===== src/rtl/serial_add_sequencer_pkg.sv =====
// Shared definitions for the bit-serial add/subtract sequencer.
package serial_add_sequencer_pkg;

    localparam int DEFAULT_N = 8;

    typedef enum logic [1:0] {
        ST_IDLE = 2'd0,
        ST_RUN  = 2'd1,
        ST_DONE = 2'd2
    } state_e;

endpackage


===== src/rtl/serial_add_sequencer_if.sv =====
// Request/result bundle between a control unit (master) and the sequencer (slave).
interface serial_add_sequencer_if #(
    parameter int N = serial_add_sequencer_pkg::DEFAULT_N
);
    logic         start;
    logic         sub;
    logic [N-1:0] a;
    logic [N-1:0] b;
    logic         busy;
    logic         done;
    logic [N-1:0] sum;
    logic         cout;
    logic         ovf;

    modport master (
        output start, sub, a, b,
        input  busy, done, sum, cout, ovf
    );

    modport slave (
        input  start, sub, a, b,
        output busy, done, sum, cout, ovf
    );
endinterface


===== src/rtl/serial_add_sequencer_fa.sv =====
// The shared 1-bit full-adder cell that the sequencer time-multiplexes.
module serial_add_sequencer_fa (
    input  logic A,
    input  logic B,
    input  logic Cin,
    output logic S,
    output logic Cout
);
    assign S    = A ^ B ^ Cin;
    assign Cout = (A & B) | (Cin & (A ^ B));
endmodule


===== src/rtl/serial_add_sequencer.sv =====
// N-bit add/subtract computed LSB-first through one full-adder cell, one bit per clock.
module serial_add_sequencer
    import serial_add_sequencer_pkg::*;
#(
    parameter int N  = DEFAULT_N,
    parameter int CW = $clog2(N)
) (
    input  logic                  clk,
    input  logic                  rst,
    serial_add_sequencer_if.slave req_if
);

    state_e        state_q, state_d;
    logic [CW-1:0] cnt_q,   cnt_d;
    logic [N-1:0]  a_sh_q,  a_sh_d;
    logic [N-1:0]  b_sh_q,  b_sh_d;
    logic [N-1:0]  res_q,   res_d;
    logic          c_q,     c_d;
    logic          cmsb_q,  cmsb_d;
    logic          cout_q,  cout_d;
    logic          ovf_q,   ovf_d;

    logic          fa_s;
    logic          fa_co;

    serial_add_sequencer_fa u_fa (
        .A    (a_sh_q[0]),
        .B    (b_sh_q[0]),
        .Cin  (c_q),
        .S    (fa_s),
        .Cout (fa_co)
    );

    always_comb begin
        // NOTE: every variable gets its hold value first so no path leaves it unassigned (no latch).
        state_d = state_q;
        cnt_d   = cnt_q;
        a_sh_d  = a_sh_q;
        b_sh_d  = b_sh_q;
        res_d   = res_q;
        c_d     = c_q;
        cmsb_d  = cmsb_q;
        cout_d  = cout_q;
        ovf_d   = ovf_q;

        case (state_q)
            ST_IDLE: begin
                if (req_if.start) begin
                    // Subtract is A + ~B + 1: invert B here, the +1 enters as the initial carry.
                    a_sh_d  = req_if.a;
                    b_sh_d  = req_if.sub ? ~req_if.b : req_if.b;
                    c_d     = req_if.sub;
                    cnt_d   = '0;
                    state_d = ST_RUN;
                end
            end
            ST_RUN: begin
                a_sh_d = a_sh_q >> 1;
                b_sh_d = b_sh_q >> 1;
                res_d  = {fa_s, res_q[N-1:1]};
                c_d    = fa_co;
                if (cnt_q == CW'(N - 2)) begin
                    cmsb_d = fa_co;
                end
                if (cnt_q == CW'(N - 1)) begin
                    cout_d  = fa_co;
                    ovf_d   = cmsb_q ^ fa_co;
                    state_d = ST_DONE;
                end else begin
                    cnt_d = cnt_q + 1'b1;
                end
            end
            ST_DONE: state_d = ST_IDLE;
            default: state_d = ST_IDLE;
        endcase
    end

    // NOTE: state registers use non-blocking assignments so all flops update together on the edge.
    always_ff @(posedge clk or posedge rst) begin
        if (rst) begin
            state_q <= ST_IDLE;
            cnt_q   <= '0;
            a_sh_q  <= '0;
            b_sh_q  <= '0;
            res_q   <= '0;
            c_q     <= 1'b0;
            cmsb_q  <= 1'b0;
            cout_q  <= 1'b0;
            ovf_q   <= 1'b0;
        end else begin
            state_q <= state_d;
            cnt_q   <= cnt_d;
            a_sh_q  <= a_sh_d;
            b_sh_q  <= b_sh_d;
            res_q   <= res_d;
            c_q     <= c_d;
            cmsb_q  <= cmsb_d;
            cout_q  <= cout_d;
            ovf_q   <= ovf_d;
        end
    end

    // Status flags are pure decodes of the state register, so no input reaches an output.
    assign req_if.busy = (state_q == ST_RUN);
    assign req_if.done = (state_q == ST_DONE);
    assign req_if.sum  = res_q;
    assign req_if.cout = cout_q;
    assign req_if.ovf  = ovf_q;

endmodule


===== src/flat_wrapper.sv =====
// flat-port wrapper written by rule: the top's interface ports become plain ports
module serial_add_sequencer_flat import serial_add_sequencer_pkg::*;
#(
    parameter int N  = DEFAULT_N,
    parameter int CW = $clog2(N)
)
  (clk, rst, req_if_start, req_if_sub, req_if_a, req_if_b, req_if_busy, req_if_done, req_if_sum, req_if_cout, req_if_ovf);
  serial_add_sequencer_if #(.N(N)) req_if_i ();
  input  logic clk;
  input  logic rst;
  input wire logic [$bits(req_if_i.start)-1:0] req_if_start;
  input wire logic [$bits(req_if_i.sub)-1:0] req_if_sub;
  input wire logic [$bits(req_if_i.a)-1:0] req_if_a;
  input wire logic [$bits(req_if_i.b)-1:0] req_if_b;
  output wire logic [$bits(req_if_i.busy)-1:0] req_if_busy;
  output wire logic [$bits(req_if_i.done)-1:0] req_if_done;
  output wire logic [$bits(req_if_i.sum)-1:0] req_if_sum;
  output wire logic [$bits(req_if_i.cout)-1:0] req_if_cout;
  output wire logic [$bits(req_if_i.ovf)-1:0] req_if_ovf;
  assign req_if_i.start = req_if_start;
  assign req_if_i.sub = req_if_sub;
  assign req_if_i.a = req_if_a;
  assign req_if_i.b = req_if_b;
  assign req_if_busy = req_if_i.busy;
  assign req_if_done = req_if_i.done;
  assign req_if_sum = req_if_i.sum;
  assign req_if_cout = req_if_i.cout;
  assign req_if_ovf = req_if_i.ovf;
  serial_add_sequencer #(.N(N), .CW(CW)) u_core (.clk(clk), .rst(rst), .req_if(req_if_i));
endmodule

===== config.mk =====
export PLATFORM = ihp-sg13g2
export DESIGN_NAME = serial_add_sequencer_flat
export DESIGN_NICKNAME = d
export VERILOG_FILES = /design/src/rtl/serial_add_sequencer_pkg.sv /design/src/rtl/serial_add_sequencer_if.sv /design/src/rtl/serial_add_sequencer_fa.sv /design/src/rtl/serial_add_sequencer.sv /design/src/flat_wrapper.sv
export SDC_FILE = /design/constraint.sdc
export NUM_CORES = 1
export LEC_CHECK = 0
export ABC_AREA = 1
export BUFFER_PORTS_ARGS = -buffer_cell sg13g2_buf_4
export CORE_AREA = 20 20 111 114
export DETAILED_ROUTE_END_ITERATION = 6
export DIE_AREA = 0 0 131 134
export PLACE_DENSITY = 0.6
export SLEW_MARGIN = 15
export SYNTH_ARGS = -nofsm -noshare
export SYNTH_HDL_FRONTEND = slang
export SYNTH_SLANG_ARGS = --single-unit

===== constraint.sdc =====
create_clock -name clk -period 1.3 [get_ports clk]
set_input_delay 0.26 -clock clk [delete_from_list [all_inputs] [get_ports clk]]
set_output_delay 0.26 -clock clk [all_outputs]
set_load 0.05 [all_outputs]

===== ihp-sg13g2_excerpts/config.mk =====
# From ihp-sg13g2/config.mk (excerpt)
# The design's config.mk overrides what is set with ?=.
export DONT_USE_CELLS += \
sg13g2_lgcp_1 \
sg13g2_sighold \
sg13g2_slgcp_1 \
sg13g2_dfrbp_2
export IO_PLACER_V ?= Metal2
export IO_PLACER_H ?= Metal3
export CORE_MARGIN ?= 17.5
export PLACE_DENSITY ?= 0.65
export MIN_ROUTING_LAYER    ?= Metal2
export MAX_ROUTING_LAYER    ?= Metal5

===== ihp-sg13g2_excerpts/tech.lef =====
# From ihp-sg13g2/lef/sg13g2_tech.lef (excerpt)
LAYER Metal2
  TYPE ROUTING ;
  DIRECTION VERTICAL ;
  PITCH 0.48 ;
  WIDTH 0.20 ;
END Metal2
LAYER Metal3
  TYPE ROUTING ;
  DIRECTION HORIZONTAL ;
  PITCH 0.42 ;
  WIDTH 0.20 ;
END Metal3
LAYER Metal4
  TYPE ROUTING ;
  DIRECTION VERTICAL ;
  PITCH 0.48 ;
  WIDTH 0.20 ;
END Metal4
LAYER Metal5
  TYPE ROUTING ;
  DIRECTION HORIZONTAL ;
  PITCH 0.42 ;
  WIDTH 0.20 ;
END Metal5
# From ihp-sg13g2/lef/sg13g2_stdcell.lef (excerpt)
SITE CoreSite
  CLASS CORE ;
  SIZE 0.48 BY 3.78 ;
END CoreSite

===== ihp-sg13g2_excerpts/setRC.tcl =====
# From ihp-sg13g2/setRC.tcl (excerpt)
# kohm/um and pF/um, for estimates until the routed wires are extracted.
set_layer_rc -layer Metal2 -resistance 2.53519E-03 -capacitance 1.69121E-04
set_layer_rc -layer Metal3 -resistance 1.54329E-03 -capacitance 1.82832E-04
set_layer_rc -layer Metal4 -resistance 6.31424E-04 -capacitance 1.66454E-04
set_layer_rc -layer Metal5 -resistance 6.84051E-04 -capacitance 8.57431E-05
set_wire_rc -signal -resistance 2.07259E-03 -capacitance 1.73072E-04
set_wire_rc -clock -resistance 2.48603E-03 -capacitance 1.44812E-04

===== ihp-sg13g2_excerpts/cells.lib =====
/* Parts of the Liberty data used for synthesis and timing (excerpt, values as in the source).
   Cells: for some kinds of gate, the type with the most total area after synthesis (run 1). Some
   cells of the worst setup path after layout (run 1) are included. Some of that path's arcs have
   their delay table, with only the index points near the path's slews and loads. Further tables are
   examples, with their first few index points only. Everything else is left out. */
/* ihp-sg13g2/lib/sg13g2_stdcell_typ_1p20V_25C.lib */
library (sg13g2_stdcell_typ_1p20V_25C) {
  delay_model : table_lookup;
  capacitive_load_unit (1,pf);
  leakage_power_unit : "1pW";
  time_unit : "1ns";
  voltage_unit : "1V";
  nom_temperature : 25;
  nom_voltage : 1.2;
  operating_conditions (sg13g2_stdcell_typ_1p20V_25C) {
    process : 1;
    temperature : 25;
    voltage : 1.2;
  }
  power_lut_template (POWER_7x7ds1) {
    variable_1 : input_transition_time;
    variable_2 : total_output_net_capacitance;
  }
  lu_table_template (TIMING_DELAY_7x7ds1) {
    variable_1 : input_net_transition;
    variable_2 : total_output_net_capacitance;
  }
  power_lut_template (passive_POWER_7x1ds1) {
    variable_1 : input_transition_time;
  }
  cell (sg13g2_buf_4) {
    area : 14.5152;
    pin (X) {
      direction : "output";
      function : "A";
      timing () {
        related_pin : "A";
        timing_sense : positive_unate;
        timing_type : combinational;
        cell_rise (TIMING_DELAY_7x7ds1) {
          index_1 ("0.0186, 0.0966");
          index_2 ("0.001, 0.0936, 0.156");
          values ( \
            "0.0708627, 0.146472, 0.190494", \
            "0.112562, 0.189354, 0.233147" \
          );
        }
      }
    }
    pin (A) {
      direction : "input";
      capacitance : 0.00370215;
      rise_capacitance : 0.0038592;
      fall_capacitance : 0.00354511;
    }
  }
  cell (sg13g2_dfrbpq_1) {
    area : 48.9888;
    cell_leakage_power : 510.516;
    pin (Q) {
      direction : "output";
      function : "IQ";
      timing () {
        related_pin : "CLK";
        timing_sense : non_unate;
        timing_type : rising_edge;
        cell_fall (TIMING_DELAY_7x7ds1) {
          index_1 ("0.0186, 0.0966");
          index_2 ("0.001, 0.0234, 0.039");
          values ( \
            "0.154285, 0.209118, 0.243731", \
            "0.191894, 0.246853, 0.281603" \
          );
        }
      }
    }
    pin (CLK) {
      direction : "input";
      capacitance : 0.00276968;
      rise_capacitance : 0.00296935;
      fall_capacitance : 0.00253673;
      internal_power () {
        rise_power (passive_POWER_7x1ds1) {
          index_1 ("0.0186, 0.0966, 0.174");
          values ( \
            "0.0110468, 0.0106605, 0.0106869" \
          );
        }
      }
    }
    pin (D) {
      direction : "input";
      capacitance : 0.00141962;
      rise_capacitance : 0.00140953;
      fall_capacitance : 0.00142972;
    }
    pin (RESET_B) {
      direction : "input";
      capacitance : 0.00508666;
      rise_capacitance : 0.00509659;
      fall_capacitance : 0.00507838;
    }
    ff (IQ,IQN) {
      clear : "RESET_B'";
      clocked_on : "CLK";
      next_state : "D";
    }
  }
  cell (sg13g2_inv_1) {
    area : 5.4432;
    cell_leakage_power : 63.0032;
    pin (Y) {
      direction : "output";
      function : "!(A)";
    }
    pin (A) {
      direction : "input";
      capacitance : 0.00286745;
      rise_capacitance : 0.0029192;
      fall_capacitance : 0.00281571;
    }
  }
  cell (sg13g2_inv_8) {
    area : 18.144;
    pin (Y) {
      direction : "output";
      function : "!(A)";
      timing () {
        related_pin : "A";
        timing_sense : negative_unate;
        timing_type : combinational;
        cell_rise (TIMING_DELAY_7x7ds1) {
          index_1 ("0.0186, 0.0966, 0.174, 0.3294");
          index_2 ("0.001, 0.1872");
          values ( \
            "0.0163317, 0.0846279", \
            "0.0300496, 0.127015", \
            "0.0366033, 0.160663", \
            "0.0441293, 0.212411" \
          );
        }
      }
    }
    pin (A) {
      direction : "input";
      capacitance : 0.0224507;
      rise_capacitance : 0.0228521;
      fall_capacitance : 0.0220493;
    }
  }
  cell (sg13g2_nand2_1) {
    area : 7.2576;
    cell_leakage_power : 81.2456;
    pin (Y) {
      direction : "output";
      function : "!(A*B)";
    }
    pin (A) {
      direction : "input";
      capacitance : 0.00288593;
      rise_capacitance : 0.00292764;
      fall_capacitance : 0.00284422;
    }
    pin (B) {
      direction : "input";
      capacitance : 0.00297812;
      rise_capacitance : 0.00309603;
      fall_capacitance : 0.0028602;
    }
  }
  cell (sg13g2_nand2_2) {
    area : 10.8864;
    pin (Y) {
      direction : "output";
      function : "!(A*B)";
      timing () {
        related_pin : "A";
        timing_sense : negative_unate;
        timing_type : combinational;
        cell_fall (TIMING_DELAY_7x7ds1) {
          index_1 ("0.0186, 0.0966");
          index_2 ("0.001, 0.0468, 0.078, 0.1296");
          values ( \
            "0.027759, 0.128487, 0.194985, 0.3049", \
            "0.0486642, 0.169885, 0.237191, 0.347275" \
          );
        }
      }
    }
    pin (A) {
      direction : "input";
      capacitance : 0.00559162;
      rise_capacitance : 0.00568422;
      fall_capacitance : 0.00549903;
    }
    pin (B) {
      direction : "input";
      capacitance : 0.00571313;
      rise_capacitance : 0.00595231;
      fall_capacitance : 0.00547395;
    }
  }
  cell (sg13g2_o21ai_1) {
    area : 9.072;
    cell_leakage_power : 126.64;
    pin (Y) {
      direction : "output";
      function : "!((A1+A2)*B1)";
      internal_power () {
        related_pin : "B1";
        rise_power (POWER_7x7ds1) {
          index_1 ("0.0186, 0.0966, 0.174");
          index_2 ("0.001, 0.0234");
          values ( \
            "0.00172614, 0.00224959", \
            "0.00156982, 0.00200902", \
            "0.00172095, 0.00186158" \
          );
        }
      }
    }
    pin (A1) {
      direction : "input";
      capacitance : 0.00337155;
      rise_capacitance : 0.00346418;
      fall_capacitance : 0.00327892;
    }
    pin (A2) {
      direction : "input";
      capacitance : 0.0033406;
      rise_capacitance : 0.00352754;
      fall_capacitance : 0.00315366;
    }
    pin (B1) {
      direction : "input";
      capacitance : 0.00320963;
      rise_capacitance : 0.00329962;
      fall_capacitance : 0.00311964;
    }
  }
  cell (sg13g2_xor2_1) {
    area : 14.5152;
    cell_leakage_power : 184.817;
    pin (X) {
      direction : "output";
      function : "(A^B)";
    }
    pin (A) {
      direction : "input";
      capacitance : 0.00574527;
      rise_capacitance : 0.00581365;
      fall_capacitance : 0.00567688;
    }
    pin (B) {
      direction : "input";
      capacitance : 0.00513561;
      rise_capacitance : 0.00521677;
      fall_capacitance : 0.00505445;
    }
  }
}

## Yosys cells after proc, flatten, opt, wreduce, memory -nomap -nowiden

Index checks and enable logic that the tools add are counted.

| storage, ports and cells | value |
|---|---|
| bits in registers | 33 |
| input port bits | 20 |
| output and inout port bits | 12 |
| logic and storage cells | 44 |

| operators by class | value |
|---|---|
| $add $sub $neg | 1 |
| equality and inequality tests | 7 |
| multiplexer cells | 13 |
| bitwise logic cells | 7 |
| reduce and logical (&&, ||, !) cells | 7 |

Operators with widths:

| operator | count |
|---|---|
| one-hot mux 8 bit (2 select lines) | 2 |
| 2-to-1 mux 8 bit | 3 |
| inverter 8 bit | 1 |
| AND reduction 2 bit | 4 |
| == test 3 bit, second input constant | 2 |
| 2-to-1 mux 3 bit | 2 |
| one-hot mux 3 bit (2 select lines) | 1 |
| 2-to-1 mux 2 bit | 2 |
| != test 2 bit, second input constant | 2 |
| one-hot mux 2 bit (2 select lines) | 1 |
| adder 3 x 1 -> 3 bit, second input constant | 1 |
| AND reduction 3 bit | 1 |
| bitwise XOR 1 bit | 3 |
| AND 1 bit | 2 |
| == test 2 x 1 -> 1 bit, second input constant | 1 |
| == test 2 bit, second input constant | 1 |
| logical NOT 2 bit | 1 |
| != test 2 x 1 -> 1 bit, second input constant | 1 |
| one-hot mux 1 bit (2 select lines) | 1 |
| nonzero test 2 bit | 1 |
| 2-to-1 mux 1 bit | 1 |
| bitwise OR 1 bit | 1 |

## Depth between registers and ports, before layout

Gate-level depths: netlist (run 1).

| logic depth | value |
|---|---|
| depth after elaboration | 4 |
| mapped depth | 7 |
| depth with buffers taken out | 6 |

## Hierarchy

From an unflattened synthesis (run 1), not the netlist that was laid out.

| second synthesis, totals | value |
|---|---|
| cell total of the unflattened synthesis | 187 |
| area total of the unflattened synthesis | 3011.9 µm² |

By module, submodules not included:

| module | instances | cells each | area an instance (µm²) | sequential area each (µm²) |
|---|---|---|---|---|
| serial_add_sequencer | 1 | 176 | 2923.0 | 1616.6 |
| serial_add_sequencer_fa | 1 | 11 | 88.9 | 0.0 |

## Worst setup path before layout (run 1)

No wires, ideal clock.

| path | value |
|---|---|
| path type | reg-to-output |
| start point | register u_core.state_q[0] |
| end point | output port req_if_done |
| data arrival time | 642 ps |
| required time | 1040 ps |
| slack | 398 ps |
| stages on the path, launching flop included | 3 |
| path buffers | 1 |
| path through | dfrbpq_1 buf_2 nor2_1 |

| on the way | value |
|---|---|
| cells in the longest elaborated chain, start to end | 1 |

RTL lines:

| what | line | source |
|---|---|---|
| from (decl) | serial_add_sequencer.sv:13 | `state_e state_q, state_d;` |
| from (signal assigned) | serial_add_sequencer.sv:91 | `state_q <= state_d;` |
| == test 2 bit | serial_add_sequencer.sv:105 | `assign req_if.done = (state_q == ST_DONE);` |
| to (decl) | flat_wrapper.sv:16 | `output wire logic [$bits(req_if_i.done)-1:0] req_if_done;` |

Every way passes these cells.

## Worst setup path after layout (run 1)

| path | value |
|---|---|
| start point | register u_core.state_q[1] |
| end point | output port req_if_busy |

| on the way | value |
|---|---|
| cells in the longest elaborated chain, start to end | 1 |

RTL lines:

| what | line | source |
|---|---|---|
| == test 2 x 1 -> 1 bit | serial_add_sequencer.sv:104 | `assign req_if.busy = (state_q == ST_RUN);` |
| to (decl) | flat_wrapper.sv:15 | `output wire logic [$bits(req_if_i.busy)-1:0] req_if_busy;` |

Every way passes these cells.

## The excerpt's cells in the synthesized netlist (run 1)

Instances and area:

| cell type | count | total area (µm²) |
|---|---|---|
| dfrbpq_1 | 33 | 1616.6 |
| o21ai_1 | 28 | 254.0 |
| inv_1 | 24 | 130.6 |
| xor2_1 | 8 | 116.1 |
| nand2_1 | 15 | 108.9 |
| inv_8 | 2 | 36.3 |
| nand2_2 | 3 | 32.7 |
| buf_4 | 2 | 29.0 |
| types not in the excerpt (14) | 53 | 629.3 |
| all cells | 168 | 2953.6 |

## Cell delays on the worst setup path of the routed design (run 1)

Loads are pin plus wire capacitance. Wire resistance can move a delay away from a plain table lookup.

| start of the path | value |
|---|---|
| path type | reg-to-output |
| clock arrival at the launching flip-flop | 0.2212 ns |

Arc by arc:

| cell type | arc | transitions | wire delay to the input (ns) | input transition (ns) | fanout | output load (pF) | arc delay (ns) | output arrival (ns) |
|---|---|---|---|---|---|---|---|---|
| dfrbpq_1 | CLK to Q | rise to fall | 0.0000 | 0.0399 | 1 | 0.0234 | 0.2193 | 0.4405 |
| inv_8 | A to Y | fall to rise | 0.0003 | 0.0778 | 4 | 0.0244 | 0.0380 | 0.4787 |
| nand2_2 | A to Y | rise to fall | 0.0002 | 0.0296 | 6 | 0.0544 | 0.1501 | 0.6290 |
| inv_8 | A to Y | fall to rise | 0.0006 | 0.1684 | 5 | 0.0289 | 0.0543 | 0.6839 |
| buf_4 | A to X | rise to rise | 0.0004 | 0.0445 | 1 | 0.0525 | 0.1265 | 0.8108 |

| end of the path | value |
|---|---|
| data arrival time | 0.8116 ns |
| required time | 1.0400 ns |
| slack | 0.2284 ns |

==> results of run 1 <==
-- synthesized netlist by cell type --
cell / instances
dfrbpq_1: 33
o21ai_1: 28
inv_1: 24
nand2_1: 15
a21oi_1: 11
nor2_1: 10
xor2_1: 8
a22oi_1: 7
mux2_1: 5
buf_8: 4
nand2_2: 3
nand2b_1: 3
nor3_2: 3
a21oi_2: 2
buf_2: 2
buf_4: 2
inv_8: 2
nand3_1: 2
inv_2: 1
nor2_2: 1
nor4_2: 1
xnor2_1: 1
-- sequential cells by signal, summed over array words and instances (netlist names) --
signal	count
u_core.req_if.cout	1
u_core.a_sh_q	8
u_core.b_sh_q	8
u_core.cnt_q	3
u_core.state_q	2
u_core.cmsb_q	1
u_core.req_if.ovf	1
u_core.c_q	1
u_core.req_if.sum	8
-- final cells by class --
class / instances / area [um^2]
Clock buffer: 9 / 131
Clock inverter: 7 / 38.1
Multi-Input combinational cell: 100 / 1020
Fill cell: 500 / 4670
Timing Repair Buffer: 48 / 575
Sequential cell: 33 / 1620
Inverter: 27 / 174
-- cell usage in the layout (no fill, tap or decap) --
master / n
buf_4: 40
dfrbpq_1: 33
inv_1: 31
o21ai_1: 28
buf_1: 16
nand2_1: 15
a21oi_1: 11
nor2_1: 10
xor2_1: 8
a22oi_1: 7
mux2_1: 5
nand2_2: 3
nor3_2: 3
nand2b_1: 3
inv_8: 2
nand3_1: 2
a21oi_2: 2
nor2_2: 1
xnor2_1: 1
inv_2: 1
nor4_2: 1
buf_2: 1
-- cells by family (layout without fill, tap and decap cells) --
group	count (synthesis)	after routing	synth area share [%]
AO/OA/AOI/OAI	48	48	15.5
AND/OR/NAND/NOR	38	38	11.5
buffers and inverters	35	91	10.7
flip-flops	33	33	54.7
XOR/XNOR	9	9	4.42
multiplexers	5	5	3.07
-- power by group through the flow --
stage | clock, mW | sequential, mW | combinational (mW)
2_1_floorplan | 0 | 2.46 | 1.09
3_3_place_gp | 0 | 2.26 | 1.66
3_5_place_dp | 0 | 2.26 | 1.68
4_1_cts | 0.542 | 2.25 | 1.69
5_1_grt | 0.586 | 2.28 | 1.84
6_report | 0.525 | 2.24 | 1.66
-- final timing paths --
kind                                        endpoint  slack [ns]
worst max-delay path                     req_if_busy        0.23
worst min-delay path                u_core.a_sh_q[7]        0.20
worst max register to register      u_core.b_sh_q[1]        0.34
worst min register to register      u_core.a_sh_q[3]        0.30
max in group asynchronous       u_core.req_if.sum[6]        0.65
min in group asynchronous          u_core.state_q[1]        0.36
-- metrics by stage --
| stage | setup slack, ns | util, % | instance area (um^2) | hold WS (ns) |
|---|---|---|---|---|
| floorplan | 0.260 | - | 2950 | 0.274 |
| global placement | 0.257 | 41.2 | 3390 | 0.284 |
| detailed placement | 0.226 | 41.2 | 3390 | 0.290 |
| CTS | 0.207 | 43.2 | 3560 | 0.185 |
| global route | 0.164 | 43.2 | 3560 | 0.187 |
| finish | 0.228 | 43.2 | 3560 | 0.199 |
-- worst max-delay path, delay by kind of cell, from the launching register on --
kind                   cells  cell delay (ns)
and+or+nand+nor            1             0.15
buffers and inverters      3             0.22
DFF                        1             0.22
-- per-layer routing --
metal,track usage [%],vias to the layer above,wire length [um]
Metal1,-,685,-
Metal2,10.3,542,2470
Metal3,7.85,11,2660
Metal4,0,0,63
Metal5,0,-,0
==> metrics.yaml, run 1 <==
clock_network:
  cts.path.max_buffers: 2
  cts_setup_buffers: 0
  cts_tree: "done"
  cts_root_buffer: "buf_4"
  cts_buffers: 9
  htree_levels: 3
  postCtsHoldBufs: 0
  cts_resized: 0
  path_clk_slew_ns: 0.04
  clk_latency_ns: 0.22
  clock-sinks: 33
floorplanning:
  die_h_um: 134
  dieArea_um2: 17600
  die_w_um: 131
  coreArea_um2: 8230
  num_rows: 24
  initial_core_util_pct: 35.9
  well_tap_count: 0
  boundaryPins: 32
sta:
  fanout_violations: 0
  worstMarginPinSlew_ns: 0.220
  fmax_mhz: 933
  finalCriticalPeriod_ns: 1.07
  finalCritPeriodShare_pct: 82.4
  final_hold_viol_count: 0
  setup-tns-final_ns: 0
  setup_viol: 0
  rsz0062_at_grt: "false"
  max_slew_margin_pct: 91.2
  finalMaxSlewViolations: 0
  skew_ns: 0.00133
min_path:
  hold_start: "req_if_a[7]"
  worstHoldPathCells: 3
  holdCritPathClass: "in2reg"
synthesis:
  synth.area.top_cells: "dfrbpq_1, o21ai_1, inv_1, xor2_1, nand2_1"
  synth_cell_type_count: 22
  yosysTopAreaCellShare_pct: 54.7
  syn_avg_cell_area_um2: 17.6
  ys_seq_elements: 33
  synth_nets: 188
  syn-cell-area_um2: 2950
  ys.warnings.count: 1
  seq_area_frac_synth_pct: 54.7
  yosysTopAreaCell: "dfrbpq_1"
  netlist_instances: 168
worst_setup_path:
  worstPathCellList: "inv_8, nand2_2, inv_8, buf_4"
  cp.required_ns: 1.04
  crit_fanout: 6
  regToRegStartpoint: "u_core.state_q[0]"
  cp-end-kind: "output pin"
  arrival_ns: 0.81
  crit_path_frequent_cell: "inv_8"
  critPathLaunchType: "flip-flop"
  crit_type: "reg2out"
  critPathLaunch: "u_core.state_q[1]"
  cp_slowest_stage_delay_ns: 0.22
  slowest_stage: "dfrbpq_1"
  ff2ff_path_depth: 6
job:
  drv_cap: 0
power_and_ir_drop:
  clockPowerShare_pct: 11.9
  seqPwrFrac_pct: 50.6
  power_density_nw_per_um2: 1240
  fin_total_pwr_mw: 4.42
  swShare_pct: 32.6
  p_sw_mw: 1.44
  ir_drop_mv: 9.81
  p_comb_share_pct: 37.5
  p_leak_nw: 314
  internal_power_mw: 2.98
finish:
  final_cells: 224
  drive_gt1_share_pct: 24.1
  area.growth.synth_to_final_pct: 20.4
  nets: 239
  n_antenna_cell: 0
drt:
  drt_iter0_drc: 63
  wl_per_cell_um: 23.2
  dr_total_vias: 1238
  drtAntennaViolNets: 0
  vias_per_cell: 5.53
  dr.pass1.iters: 4
  drc: 0
  wl_um: 5190
global_route:
  grt_pass1_vias: 1306
  grt_max_degree: 9
  grt.overflow.total: 0
  antenna_found_initial: 0
  grt_pass1_wl_um: 8340
  grtUsageTotal_pct: 4.47
placement:
  dp.cells: 208
  dp_hpwl_um: 3950
  port_buffers: 31
  routabilityCongestion: 0.518
status:
  status: "finished, final reports clean"
Note: power is estimated with default switching activity, not from simulation.
==> inputs of run 2 (changes only) <==
Clock period 1.3 ns to 1.1 ns, I/O delays scaled along.
==> run 2 against run 1 <==
Combinational power rose by 20%. Global-route usage fell by 0.19 points. Critical path depth did not move. Sequential power rose by 18%. Clock skew rose by 0.0040 ns. Routed wire length fell by 1.7%. Register-to-register slack got worse by 0.22 ns. Core utilization rose by 0.29 points. Final cell count rose by 0.45%. Worst setup slack got worse by 0.15 ns. Via count rose by 0.16%.
==> metrics.yaml, run 2 (synthesis results as in run 1) <==
drt:
  vias_per_cell: 5.51  # -0.28%
  wl_per_cell_um: 22.6  # -2.2%
  wl_um: 5100  # -1.7%
  dr_total_vias: 1240  # +0.16%
  drt_iter0_drc: 35  # -44%
  dr.pass1.iters: 4  # unchanged
  drc: 0  # unchanged
  drtAntennaViolNets: 0  # unchanged
clock_network:
  postCtsHoldBufs: 0  # unchanged
  cts.path.max_buffers: 2  # unchanged
  cts_buffers: 9  # unchanged
  cts_setup_buffers: 0  # unchanged
  htree_levels: 3  # unchanged
  clock-sinks: 33  # unchanged
  clk_latency_ns: 0.23  # about the same
  cts_root_buffer: "buf_4"
  cts_resized: 0  # unchanged
  cts_tree: "done"
  path_clk_slew_ns: 0.04  # about the same
floorplanning:
  well_tap_count: 0  # unchanged
  num_rows: 24  # unchanged
  die_w_um: 131  # unchanged
  die_h_um: 134  # unchanged
  initial_core_util_pct: 35.9  # unchanged
  boundaryPins: 32  # unchanged
  coreArea_um2: 8230  # unchanged
  dieArea_um2: 17600  # unchanged
finish:
  area.growth.synth_to_final_pct: 21.2
  n_antenna_cell: 0  # unchanged
  nets: 240  # +0.42%
  final_cells: 225  # +0.45%
  most-common-layout-cells: "buf_4, dfrbpq_1, inv_1, o21ai_1, nand2_1"
  layout_commonest_cell: "buf_4"
  drive_gt1_share_pct: 25.3  # +1.2 points
power_and_ir_drop:
  ir_drop_mv: 15.7  # +60%
  p_leak_nw: 312  # -0.56%
  power_density_nw_per_um2: 1470  # +18%
placement:
  dp.cells: 209  # +0.48%
  port_buffers: 31  # unchanged
  dp_hpwl_um: 3890  # -1.5%
  routabilityCongestion: 0.514  # -0.71%
sta:
  fanout_violations: 0  # unchanged
  rsz0062_at_grt: "false"
  final_hold_viol_count: 0  # unchanged
  finalCriticalPeriod_ns: 1.02
  max_slew_margin_pct: 91.1  # -0.094 points
  finalMaxSlewViolations: 0  # unchanged
  worstMarginPinSlew_ns: 0.223  # +0.00236 ns
  fmax_mhz: 976
  finalCritPeriodShare_pct: 93.1
  skew_ns: 0.00529  # +0.00395 ns
  setup_viol: 0  # unchanged
  setup-tns-final_ns: 0  # unchanged
min_path:
  hold_start: "req_if_a[7]"
  holdCritPathClass: "in2reg"
global_route:
  grt_pass1_vias: 1290  # -1.2%
  antenna_found_initial: 0  # unchanged
  grt_max_degree: 9  # unchanged
  grt.overflow.total: 0  # unchanged
  grt_pass1_wl_um: 7910  # -5.1%
  grtUsageTotal_pct: 4.27  # -0.19 points
worst_setup_path:
  slowest_stage: "dfrbpq_1"
  worstPathCellList: "inv_8, nand2_2, inv_8, buf_4"
  arrival_ns: 0.80  # about the same
  cp_slowest_stage_delay_ns: 0.22  # about the same
  cp.required_ns: 0.88  # -0.16 ns
  crit_fanout: 8  # +2
  regToRegStartpoint: "u_core.state_q[1]"
  critPathLaunch: "u_core.state_q[1]"
  cp-end-kind: "output pin"
  crit_path_frequent_cell: "inv_8"
  crit_type: "reg2out"
  critPathLaunchType: "flip-flop"
status:
  status: "finished, final reports clean"
job:
  drv_cap: 0  # unchanged
[run 2: cell type report]
class | instances | area [um^2]
Clock buffer | 9 | 131
Clock inverter | 7 | 38.1
Sequential cell | 33 | 1620
Timing Repair Buffer | 49 | 599
Fill cell | 499 | 4650
Multi-Input combinational cell | 100 | 1020
Inverter | 27 | 174
[run 2: metal layers]
layer   up-vias  wire length (um)  GRT usage [%]
Metal5        -                 0              0
Metal1      681                 -              -
Metal4        0                48              0
Metal2      550              2500           9.83
Metal3        9              2550           7.55
[run 2: worst paths after layout]
| check | endpoint | slack [ns] | depth (start not counted) |
|---|---|---|---|
| min | u_core.a_sh_q[7] | 0.15 | 3 |
| max reg2reg | u_core.req_if.sum[0] | 0.12 | 5 |
| min in group asynchronous | u_core.req_if.cout | 0.30 | 2 |
| min reg2reg | u_core.a_sh_q[1] | 0.30 | 2 |
| max in group asynchronous | u_core.b_sh_q[0] | 0.51 | 3 |
| max | req_if_busy | 0.08 | 4 |
[run 2: through the flow]
step	cell area, um^2	util [%]	hold WS [ns]	setup slack, ns	total power, mW
after floorplan	2950	-	0.274	0.100	4.20
after global placement	3410	41.4	0.284	0.144	4.66
after detailed placement	3410	41.4	0.288	0.118	4.67
after CTS	3580	43.5	0.143	0.0342	5.31
after global routing	3580	43.5	0.144	0.00773	5.57
final	3580	43.5	0.153	0.0759	5.25
[run 2: critical path: cells and delay by family, from the launching register on]
kind | cells | cell delay [ns]
flops | 1 | 0.22
simple gates | 1 | 0.13
buf+inv | 3 | 0.23
[run 2: report_power, final]
part | switching (mW) | internal [mW]
combinational | 1.20 | 0.800
sequential | 0.196 | 2.44
clock | 0.299 | 0.318
==> inputs of run 3 (changes only) <==
Settings changed: CORE_AREA 20 20 111 114 to 20 20 113 116, DIE_AREA 0 0 131 134 to 0 0 133 136, PLACE_DENSITY 0.6 to 0.58.
==> run 3 against run 2 <==
Worst setup slack gained 0.023 ns. Critical path depth fell by 1. Via count decreased by 0.81%. Total power is essentially flat. Sequential power is essentially flat. Die area rose by 3.0%. Critical path type unchanged. Fmax rose by 2.3%. Clock-buffer cell count stayed put. First-iteration DRC count up 140%. Non-clock buffer count is 2 higher.
==> metrics.yaml, run 3 (synthesis results as in run 1) <==
status:
  status: "finished, final reports clean"
finish:
  most-common-layout-cells: "buf_4, dfrbpq_1, inv_1, o21ai_1, nand2_1"
  design_area_um2: 3620  # +1.2%
  nets: 242  # +0.83%
  final_cells: 227  # +0.89%
  layout_commonest_cell: "buf_4"
  drive_gt1_share_pct: 26.0  # +0.66 points
  n_antenna_cell: 0  # unchanged
  area.growth.synth_to_final_pct: 22.6
worst_setup_path:
  slowest_stage: "dfrbpq_1"
  critPathLaunchType: "flip-flop"
  cp.required_ns: 0.88  # about the same
  cp_slowest_stage_delay_ns: 0.24  # +0.02 ns
  cp-end-kind: "output pin"
  arrival_ns: 0.78  # -0.02 ns
  critical-path-top-delay-family: "flip-flops"
  worstPathCellList: "nand2_2, inv_8, buf_4"
  path_buf_inv: 2  # -1
  crit_type: "reg2out"
  crit_fanout: 6  # -2
floorplanning:
  num_rows: 24  # unchanged
  dieArea_um2: 18100  # +3.0%
  die_h_um: 136  # +1.5%
  well_tap_count: 0  # unchanged
  boundaryPins: 32  # unchanged
  die_w_um: 133  # +1.5%
  initial_core_util_pct: 35.1  # -0.74 points
  coreArea_um2: 8400  # +2.1%
clock_network:
  htree_levels: 3  # unchanged
  postCtsHoldBufs: 0  # unchanged
  cts_root_buffer: "buf_4"
  path_clk_slew_ns: 0.05  # about the same
  cts.path.max_buffers: 2  # unchanged
  cts_tree: "done"
  clock-sinks: 33  # unchanged
  clk_latency_ns: 0.23  # about the same
  cts_buffers: 9  # unchanged
sta:
  finalCritPeriodShare_pct: 91.0  # -2.1 points
  setup_viol: 0  # unchanged
  worstMarginPinSlew_ns: 0.234  # +0.0116 ns
  max_slew_margin_pct: 90.7  # -0.46 points
  final_hold_viol_count: 0  # unchanged
  skew_ns: 0.00743  # +0.00214 ns
  fanout_violations: 0  # unchanged
  finalCriticalPeriod_ns: 1.00  # -0.0227 ns
  fmax_mhz: 999  # +2.3%
  setup-tns-final_ns: 0  # unchanged
  finalMaxSlewViolations: 0  # unchanged
  rsz0062_at_grt: "false"
placement:
  dp_hpwl_um: 3960  # +2.0%
  dp.cells: 207  # -0.96%
  port_buffers: 31  # unchanged
  routabilityCongestion: 0.520  # +1.1%
  place_area_um2: 3420  # +0.43%
drt:
  vias_per_cell: 5.42  # -1.7%
  drc: 0  # unchanged
  dr.pass1.iters: 4  # unchanged
  drt_iter0_drc: 83  # +140%
  drtAntennaViolNets: 0  # unchanged
  dr_total_vias: 1230  # -0.81%
  wl_per_cell_um: 22.2  # -1.8%
  wl_um: 5050  # -0.94%
global_route:
  grt_max_degree: 9  # unchanged
  grt_pass1_vias: 1299  # +0.70%
  grt.overflow.total: 0  # unchanged
  grt_pass1_wl_um: 8010  # +1.2%
  antenna_found_initial: 0  # unchanged
  grtUsageTotal_pct: 4.20  # -0.072 points
power_and_ir_drop:
  power_density_nw_per_um2: 1450  # -1.1%
  ir_drop_mv: 6.59  # -58%
  p_leak_nw: 320  # +2.3%
job:
  drv_cap: 0  # unchanged
min_path:
  holdCritPathClass: "in2reg"
run 3: cell count changes in the layout (fill, tap and decap cells not counted), sizes merged:
cell	change
buf	+2
run 3: worst register-to-register path, stage by stage, from the launching register on:
cell and delay (ns):
dfrbpq_1 0.23, inv_8 0.04, nand2_2 0.08, buf_1 0.12, buf_1 0.18, mux2_1 0.20
run 3: cell type report:
cell class              count  area [um^2]
clock buffers               9          131
clock inverters             7         38.1
fillers                   525         4780
inverters                  27          174
multi-input cells         100         1020
flip-flops and latches     33         1620
repair buffers             51          640
run 3: routing by layer:
| layer | vias up | global-route usage [%] | wire, um |
|---|---|---|---|
| Metal5 | - | 0 | 5 |
| Metal4 | 2 | 0 | 75 |
| Metal3 | 15 | 7.40 | 2530 |
| Metal2 | 525 | 9.69 | 2430 |
| Metal1 | 688 | - | - |
run 3: what timing repair did:
item | CTS | global route
setup buffers | 0 | 4
setup endpoints to repair | 0 | 1
gates resized for setup | 0 | 0
run 3: final timing paths:
path / startpoint / to / slack, ns / cells after the start
max in group asynchronous: rst / u_core.req_if.sum[2] / 0.53 / 3
min in group asynchronous: rst / u_core.req_if.cout / 0.40 / 2
setup / recovery: u_core.state_q[0] / req_if_busy / 0.1 / 3
hold reg to reg: u_core.req_if.ovf / u_core.req_if.ovf / 0.30 / 2
setup reg to reg: u_core.state_q[1] / u_core.req_if.sum[3] / 0.13 / 5
hold / removal: req_if_a[7] / u_core.a_sh_q[7] / 0.15 / 3
run 3: through the flow:
stage	hold WS [ns]	power (mW)	worst slack, ns	utilization, %
after CTS	0.147	5.28	0.0278	42.7
final	0.153	5.26	0.0986	43.1
after global routing	0.155	5.59	0.0424	43.1
after floorplan	0.274	4.20	0.100	-
after global placement	0.286	4.63	0.158	40.7
after detailed placement	0.289	4.65	0.130	40.7
run 3: where the power goes:
part / internal, mW / total, mW / switching, mW
logic: 0.791 / 1.98 / 1.19
registers: 2.44 / 2.66 / 0.214
clock network: 0.318 / 0.618 / 0.299
